**src/rtl/alu_arbiter.sv**
```systemverilog
// Round-robin arbiter that shares one combinational ALU between the execute
// stage (requester 0) and the address/branch unit (requester 1).
//
// state | meaning
// IDLE  | waiting for a request; combinational ready to the winner
// EXEC  | latched operands drive the ALU; result captured at cycle end
// DONE  | one-cycle response pulse to the granted requester
module alu_arbiter #(
    parameter int WIDTH = 8,
    parameter int OPW   = 3,
    parameter int FLAGW = 8
) (
    input  logic             clk,
    input  logic             rst,
    input  logic             req0_valid,
    input  logic [WIDTH-1:0] req0_a,
    input  logic [WIDTH-1:0] req0_b,
    input  logic [OPW-1:0]   req0_op,
    output logic             req0_ready,
    input  logic             req1_valid,
    input  logic [WIDTH-1:0] req1_a,
    input  logic [WIDTH-1:0] req1_b,
    input  logic [OPW-1:0]   req1_op,
    output logic             req1_ready,
    output logic             resp0_valid,
    output logic             resp1_valid,
    output logic [WIDTH-1:0] resp_out,
    output logic [FLAGW-1:0] resp_flags,
    output logic [WIDTH-1:0] alu_a,
    output logic [WIDTH-1:0] alu_b,
    output logic [OPW-1:0]   alu_op,
    input  logic [WIDTH-1:0] alu_out,
    input  logic [FLAGW-1:0] alu_flags,
    output logic             busy
);

    typedef enum logic [1:0] {
        IDLE = 2'd0,
        EXEC = 2'd1,
        DONE = 2'd2
    } state_t;

    state_t           state_q, state_d;
    logic             grant_q, grant_d;
    logic             last_grant_q, last_grant_d;
    logic [WIDTH-1:0] a_q, a_d;
    logic [WIDTH-1:0] b_q, b_d;
    logic [OPW-1:0]   op_q, op_d;
    logic [WIDTH-1:0] resp_out_q, resp_out_d;
    logic [FLAGW-1:0] resp_flags_q, resp_flags_d;

    logic pick0, pick1;

    // On a tie the requester that did not win last time goes first.
    assign pick0 = req0_valid && (!req1_valid || last_grant_q);
    assign pick1 = req1_valid && (!req0_valid || !last_grant_q);

    always_comb begin
        state_d      = state_q;
        grant_d      = grant_q;
        last_grant_d = last_grant_q;
        a_d          = a_q;
        b_d          = b_q;
        op_d         = op_q;
        resp_out_d   = resp_out_q;
        resp_flags_d = resp_flags_q;
        req0_ready   = 1'b0;
        req1_ready   = 1'b0;
        resp0_valid  = 1'b0;
        resp1_valid  = 1'b0;

        case (state_q)
            IDLE: begin
                if (pick0) begin
                    req0_ready   = 1'b1;
                    grant_d      = 1'b0;
                    last_grant_d = 1'b0;
                    a_d          = req0_a;
                    b_d          = req0_b;
                    op_d         = req0_op;
                    state_d      = EXEC;
                end else if (pick1) begin
                    req1_ready   = 1'b1;
                    grant_d      = 1'b1;
                    last_grant_d = 1'b1;
                    a_d          = req1_a;
                    b_d          = req1_b;
                    op_d         = req1_op;
                    state_d      = EXEC;
                end
            end
            EXEC: begin
                resp_out_d   = alu_out;
                resp_flags_d = alu_flags;
                state_d      = DONE;
            end
            DONE: begin
                resp0_valid = !grant_q;
                resp1_valid = grant_q;
                state_d     = IDLE;
            end
            default: begin
                state_d = IDLE;
            end
        endcase
    end

    always_ff @(posedge clk or posedge rst) begin
        if (rst) begin
            state_q      <= IDLE;
            grant_q      <= 1'b0;
            last_grant_q <= 1'b1;
            a_q          <= '0;
            b_q          <= '0;
            op_q         <= '0;
            resp_out_q   <= '0;
            resp_flags_q <= '0;
        end else begin
            state_q      <= state_d;
            grant_q      <= grant_d;
            last_grant_q <= last_grant_d;
            a_q          <= a_d;
            b_q          <= b_d;
            op_q         <= op_d;
            resp_out_q   <= resp_out_d;
            resp_flags_q <= resp_flags_d;
        end
    end

    assign alu_a      = a_q;
    assign alu_b      = b_q;
    assign alu_op     = op_q;
    assign resp_out   = resp_out_q;
    assign resp_flags = resp_flags_q;
    assign busy       = (state_q != IDLE);

endmodule
```
**config.mk**
```make
export PLATFORM = asap7
export DESIGN_NAME = alu_arbiter
export DESIGN_NICKNAME = d
export VERILOG_FILES = /design/src/rtl/alu_arbiter.sv
export SDC_FILE = /design/constraint.sdc
export NUM_CORES = 1
export LEC_CHECK = 0
export ABC_AREA = 1
export BUFFER_PORTS_ARGS = -buffer_cell BUFx2_ASAP7_75t_R
export CAP_MARGIN = 5
export CORE_MARGIN = 0.5
export CORE_UTILIZATION = 45
export CORNER = BC
export DETAILED_ROUTE_END_ITERATION = 16
export GPL_TIMING_DRIVEN = 0
export HOLD_SLACK_MARGIN = 10.0
export PLACE_DENSITY = 0.72
export SLEW_MARGIN = 15
export SYNTH_ARGS = -nofsm -noshare
export SYNTH_HDL_FRONTEND = slang
export SYNTH_SLANG_ARGS = --single-unit
```
**constraint.sdc**
```tcl
# times in ps, capacitances in fF
create_clock -name clk -period 340 [get_ports clk]
set_input_delay 34 -clock clk [delete_from_list [all_inputs] [get_ports clk]]
set_output_delay 34 -clock clk [all_outputs]
set_load 5 [all_outputs]
```
After elaboration in Yosys (flattened, before gate mapping)
Index checks and enable logic that the tools add are counted.

Flip-flop bits (word level): 39. Input port bits: 58. Logic and storage cells: 41.

Equal/unequal tests: 3. Multiplexer cells: 18. Reduce and logical (&&, ||, !) cells: 12.

Operator list (count): $mux 8 (4); $mux 1 (9); $mux 3 (2); $logic_not 1->1 (4); $mux 2 (2); $pmux 2 s2 (1); $reduce_bool 2->1 (2); $ne 3x3->1 const B (1); $eq 2x1->1 const B (1); $eq 2x2->1 const B (1); $logic_and 1x1->1 (2); $logic_not 2->1 (1); $logic_or 1x1->1 (2); $reduce_and 2->1 (1).

Logic depth before layout (Yosys ltp)
Gate-level depths: netlist of the first run.

Depth in word-level cells: 6. Depth in mapped cells: 5.

Worst setup path after synthesis of the first run
Ideal clock, no wire load.

Kind: reg2out. From: reg state_q[0]. To: out req1_ready. Arrival time: 134.6 ps. Data required time: 306.0 ps. Setup slack: 171.4 ps. Stages on the path, launching flop included: 5. Buffers on the path: 0. Cell sequence: DFFASRHQNx1 > NAND2x2 > NOR2x2 > NAND2x1 > INVx1.

Longest elaborated chain between the ends: 2.

Ends and longest elaborated chain: from (decl) (line 43) `state_t state_q, state_d;`; from (signal assigned) (line 119) `state_q <= state_d;`; $logic_not 2->1 (line 72) `case (state_q)`; $mux 1 (line 72); to (decl) (line 24) `output logic req1_ready,`.

No other way between the ends.

Worst setup path after layout of the first run
Same ends and word-level chain as after synthesis.

==> results of run 1 <==
[timing repair]
item                      CTS  global route
setup buffers               0             0
hold endpoints to repair   35             0
resized for setup           0             0
hold buffers               54             0
[area by class of cell]
type | count | area, sq um
Multi-Input combinational cell | 120 | 13.1
Clock inverter | 2 | 0.146
Tap cell | 60 | 1.75
Inverter | 39 | 1.72
Sequential cell | 39 | 14.8
Timing Repair Buffer | 151 | 11.0
Buffer | 15 | 1.71
Fill cell | 411 | 20.6
Tie cell | 39 | 1.71
Clock buffer | 6 | 0.437
[per-layer routing]
layer	track usage (%)	vias to the layer above	wire length, microns
M7	0	-	0
M4	2.72	61	53
M1	-	1035	-
M3	21.9	166	341
M6	0	0	0
M5	3.33	0	35
M2	20.4	1373	220
[how the worst max path moves through the flow]
stage / endpoint / cells after the start
2_1_floorplan: req1_ready / 4
3_3_place_gp: req1_ready / 5
3_5_place_dp: req1_ready / 5
4_1_cts: req1_ready / 5
5_1_grt: req1_ready / 5
6_report: req1_ready / 5
[critical path, stage by stage, from the launching register on]
cell	delay, ps
DFFASRHQNx1_ASAP7_75t_R	62
NAND2x2_ASAP7_75t_R	22
NOR2x2_ASAP7_75t_R	20
NAND2x1_ASAP7_75t_R	22
INVx1_ASAP7_75t_R	8
BUFx2_ASAP7_75t_R	20
[cells in the final DEF (no fill, tap or decap)]
cell type                count
INVx1_ASAP7_75t_R           38
BUFx4f_ASAP7_75t_R           1
INVx3_ASAP7_75t_R            2
TIEHIx1_ASAP7_75t_R         39
AO21x1_ASAP7_75t_R          16
NOR2x2_ASAP7_75t_R           3
AND3x1_ASAP7_75t_R           2
BUFx2_ASAP7_75t_R          161
BUFx6f_ASAP7_75t_R           4
NOR2x1_ASAP7_75t_R          17
BUFx4_ASAP7_75t_R            1
NAND2x1_ASAP7_75t_R          2
INVx2_ASAP7_75t_R            1
BUFx12f_ASAP7_75t_R          1
AOI21x1_ASAP7_75t_R         19
OAI21x1_ASAP7_75t_R         59
DFFASRHQNx1_ASAP7_75t_R     39
NAND2x2_ASAP7_75t_R          2
BUFx3_ASAP7_75t_R            4
[cells in the mapped netlist (all sizes together)]
cell	n	area, sq um
TIEHI	1	0.0437
INV	39	1.72
NOR2	20	1.92
AND3	2	0.175
NAND2	4	0.467
DFFASRHQN	39	14.8
AO21	16	1.40
AOI21	19	2.22
OAI21	59	6.88
BUF	15	1.71
[cells by family after synthesis]
family	count (synthesis)	share of synthesized area, %
AND/OR/NAND/NOR	26	8.19
other	1	0.140
buffers and inverters	54	10.9
flip-flops	39	47.2
AO/OA/AOI/OAI	94	33.5
[flip-flops by register name, summed over array words and instances (netlist names)]
signal	flops
alu_op	3
state_q	2
resp_flags	8
last_grant_q	1
alu_a	8
grant_q	1
resp_out	8
alu_b	8
[through the flow]
stage	setup slack [ps]	area, sq um	power, mW
after floorplan	171	33.0	0.892
after global placement	158	41.8	1.04
after detailed placement	157	41.8	1.05
after CTS	110	46.3	1.20
after global routing	102	46.3	1.24
final	111	46.3	1.19
[power by group]
part | switching (mW) | internal (mW) | total, mW
Combinational | 0.458 | 0.298 | 0.757
Sequential | 0.0504 | 0.301 | 0.351
Clock | 0.0580 | 0.0270 | 0.0850
==> impl_metrics.csv, run 1 <==
group,metric,value,unit
run_status,outcome,"finished clean",
floorplan,initial_core_util,46.8,%
finish,final_core_utilization,69.2,%
finish,final_nets,468,
finish,final_cells,471,
timing,least_margin_pin_slew,241,ps
pwr,leakagePower,19.8,nW
timing,fmax,4.37,GHz
clock_tree,numClockSinks,39,
pwr,pwr_density_cell,25800,nW/um^2
placed_design,dp_hpwl,472,microns
hold_path,capture_endpoint_of_the_worst_hold_path,"resp_out[4]",
timing,maxSlewViolCount,0,
yosys,synth.cell_area,31.3,sq um
floorplan,core_area,66.9,sq um
worst_setup_path,arrival_time_reported_for_the_critical_path_endpoint,195,ps
detailed_routing,dr.pass1.iters,2,
placed_design,placement.io_buffers,97,
global_routing,grt_use_total,9.98,%
detailed_routing,routed_via_density,5.59,
worst_setup_path,critical_path_class,"reg2out",
worst_setup_path,reg2reg_setup_slack,169,ps
detailed_routing,detail_route.drc_violations,0,
pwr,ir_worst_vdd,5.18,mV
detailed_routing,routed_wire_length_per_instance,1.38,microns
yosys,post_synth_inst_count,214,
timing,setup_violations,0,
clock_tree,cts_inserted_buffers,5,
floorplan,dieArea,87.3,sq um
floorplan,design.portCount,98,
finish,antenna-diode-count,0,
worst_setup_path,critical_path_peak_fanout,5,
worst_setup_path,worst_r2r_startpoint,"last_grant_q",
global_routing,grt_overflow_total,0,
detailed_routing,antenna_nets_post_route,0,
yosys,synthesis.yosys.warnings,1,
yosys,post_synth.cell_area_avg,0.146,sq um
timing,max_clock_skew,3.59,ps
worst_setup_path,reg2regPathDepth,6,
finish,layout-drive-gt1-share,43.8,%
worst_setup_path,crit_path_start,"state_q[0]",
timing,hold_ws,16.5,ps
detailed_routing,drt-total-wl,651,microns
yosys,number_of_distinct_library_cells_after_synthesis,18,
timing,relSlewSlack,24.8,%
hold_path,worstHoldStart,"alu_out[4]",
run,maxCapViolCount,0,
worst_setup_path,startpoint_type,"flip-flop",
yosys,synth_seq_area_share,47.2,%
hold_path,hold_path_class,"in2reg",
detailed_routing,routed-via-count,2635,
global_routing,via_count_of_the_first_global_routing_pass,2765,
timing,period_minus_slack,229,ps
placed_design,gp_congestion,0.529,
floorplan,die-height,9.34,microns
worst_setup_path,crit-reg2reg-capture,"alu_b[6]",
yosys,ys_ff_latch,39,
timing,hold_violations,0,
clock_tree,clock_tree_from_tritoncts,"done",
placed_design,post-place-cells,409,
clock_tree,clkLatencyLatePin,39,ps
worst_setup_path,end_kind,"output port",
timing,tns,0,ps
worst_setup_path,crit_required,306,ps
global_routing,grt_max_degree,40,
floorplan,num_rows,30,
clock_tree,path_clk_slew,27,ps
hold_path,min_path_cells,3,
clock_tree,htree_levels,2,
timing,period_share,67.3,%
clock_tree,clock_tree.buffer_depth,2,
global_routing,grt_first_pass_wirelength,1130,microns
finish,area.growth.synth_to_final,47.9,%
floorplan,die_width,9.34,microns
detailed_routing,dr.first_iter.drc_count,25,
timing,grt_setup_unrepaired,"no",
clock_tree,clk_root_buffer_cell,"BUFx2_ASAP7_75t_R",
Power figures use the tool's default switching activity.
==> inputs of run 2 (changes only) <==
- PLACE_DENSITY: 0.72 -> 0.75
- clock period: 340 -> 202 ps (I/O delays scaled with it)
==> impl_metrics.csv, run 2 (synthesis results as in run 1) <==
group,metric,value,unit
floorplan,die-height,9.34,microns
floorplan,initial_core_util,46.8,%
hold_path,worstHoldStart,"alu_flags[5]",
timing,period_share,96.0,%
clock_tree,numClockSinks,39,
worst_setup_path,critical_path_class,"reg2out",
timing,setup_violations,0,
pwr,p_total,2.08,mW
finish,final_nets,529,
floorplan,dieArea,87.3,sq um
timing,tns,0,ps
hold_path,capture_endpoint_of_the_worst_hold_path,"resp_flags[5]",
clock_tree,clock_tree.buffer_depth,2,
timing,relSlewSlack,23.1,%
finish,antenna-diode-count,0,
finish,layout-drive-gt1-share,51.5,%
placed_design,gp_congestion,0.503,
worst_setup_path,critical_path_peak_fanout,4,
worst_setup_path,crit_top_cell,"NAND2x2_ASAP7_75t_R",
worst_setup_path,startpoint_type,"flip-flop",
worst_setup_path,reg2reg_setup_slack,21,ps
detailed_routing,routed_wire_length_per_instance,1.45,microns
timing,max_clock_skew,3.17,ps
run,maxCapViolCount,0,
hold_path,min_path_cells,4,
floorplan,design.portCount,98,
detailed_routing,dr.pass1.iters,2,
pwr,leakagePower,23.0,nW
floorplan,die_width,9.34,microns
floorplan,num_rows,30,
clock_tree,clk_root_buffer_cell,"BUFx2_ASAP7_75t_R",
worst_setup_path,cp.buffers_inverters,2,
worst_setup_path,critical-path-slowest-cell,"DFFASRHQNx1_ASAP7_75t_R",
finish,area.growth.synth_to_final,63.1,%
worst_setup_path,timing.critical_path.max_delay_family,"simple AND/OR/NAND/NOR gates",
clock_tree,cts_inserted_buffers,5,
global_routing,via_count_of_the_first_global_routing_pass,2941,
worst_setup_path,crit_required,182,ps
pwr,pwr_density_cell,40800,nW/um^2
timing,grt_setup_unrepaired,"yes",
detailed_routing,routed-via-count,3025,
global_routing,grt_first_pass_wirelength,1250,microns
timing,hold_violations,0,
timing,maxSlewViolCount,0,
detailed_routing,routed_via_density,5.69,
detailed_routing,antenna_nets_post_route,0,
floorplan,core_area,66.9,sq um
detailed_routing,drt-total-wl,771,microns
detailed_routing,detail_route.drc_violations,0,
clock_tree,clock_tree_from_tritoncts,"done",
worst_setup_path,end_kind,"output port",
timing,fmax,5.16,GHz
worst_setup_path,arrival_time_reported_for_the_critical_path_endpoint,174,ps
worst_setup_path,reg2regPathDepth,7,
worst_setup_path,crit_path_max_incr_delay,52,ps
global_routing,grt_use_total,11.1,%
finish,layout.cells.most_common_list,"BUFx2_ASAP7_75t_R (215), OAI21x1_ASAP7_75t_R (59), DFFASRHQNx1_ASAP7_75t_R (39), TIEHIx1_ASAP7_75t_R (39), INVx1_ASAP7_75t_R (38)",
timing,least_margin_pin_slew,246,ps
worst_setup_path,crit-reg2reg-capture,"alu_op[0]",
detailed_routing,dr.first_iter.drc_count,43,
global_routing,grt_max_degree,40,
worst_setup_path,worst_r2r_startpoint,"last_grant_q",
run_status,outcome,"finished clean",
finish,final_core_utilization,76.3,%
clock_tree,path_clk_slew,27,ps
clock_tree,clkLatencyLatePin,39,ps
worst_setup_path,critical_path.cell_chain,"NAND2x2, NOR2x2, NAND2x2, INVx1, BUFx2",
placed_design,dp_hpwl,471,microns
pwr,ir_worst_vdd,9.14,mV
timing,period_minus_slack,194,ps
global_routing,grt_overflow_total,0,
finish,final_common_cell,"BUFx2_ASAP7_75t_R",
hold_path,hold_path_class,"in2reg",
clock_tree,htree_levels,2,
placed_design,placement.io_buffers,97,
## run 2: cell type report
cell class | instances | area (sq um)
multi-input combinational | 120 | 13.2
buffer | 15 | 1.81
inverter | 39 | 1.72
clock inverter | 2 | 0.146
fill | 343 | 15.8
clock buffer | 6 | 0.437
tie | 39 | 1.71
timing repair buffer | 212 | 15.5
tap | 60 | 1.75
sequential | 39 | 14.8
## run 2: worst max-delay path by stage
stage               slack, ps  cells after the start        from    endpoint
floorplan                  47                      4  state_q[0]  req1_ready
global placement           34                      5  state_q[0]  req1_ready
detailed placement         32                      5  state_q[0]  req1_ready
CTS                      0.02                      5  state_q[1]  req1_ready
global route             -0.9                      5  state_q[0]  req1_ready
finish                      8                      5  state_q[0]  req1_ready
## run 2: repair_timing
| item | in CTS | in global routing |
|---|---|---|
| hold buffers | 101 | 8 |
| setup buffers | 2 | 4 |
| pin swaps | 1 | 3 |
| endpoints found under the setup margin | 2 | 2 |
| hold endpoints to repair | 35 | 9 |
| resized for setup | 4 | 2 |
## run 2: worst register-to-register path, delay by kind of cell (launching register included)
kind	cells	stage delay, ps
buffers and inverters	4	74
DFF	1	54
AOI/OAI and AO/OA	2	26
and+or+nand+nor	1	16
## run 2: layer usage
metal  part of all wire [%]  GRT usage, %  vias up  wire [microns]
M1                        -             -     1157               -
M2                       32          21.5     1613             245
M3                       55          25.3      194             423
M4                      8.3          3.71       61              64
M5                      4.9          3.38        0              38
M6                        0             0        0               0
M7                        0             0        -               0
## run 2: through the flow
step	instance area, sq um	setup slack (ps)	instances	hold slack [ps]
finish	51.1	8.13	532	14.0
global route	51.1	-0.934	532	11.4
CTS	50.1	0.0198	520	4.10
detailed placement	41.8	32.2	409	33.8
global placement	41.8	33.6	409	33.4
floorplan	33.0	47.2	252	20.9
## run 2: power by group
group | switching [mW] | internal (mW)
clock network | 0.101 | 0.0455
logic | 0.801 | 0.549
registers | 0.0802 | 0.506
total | 0.983 | 1.10
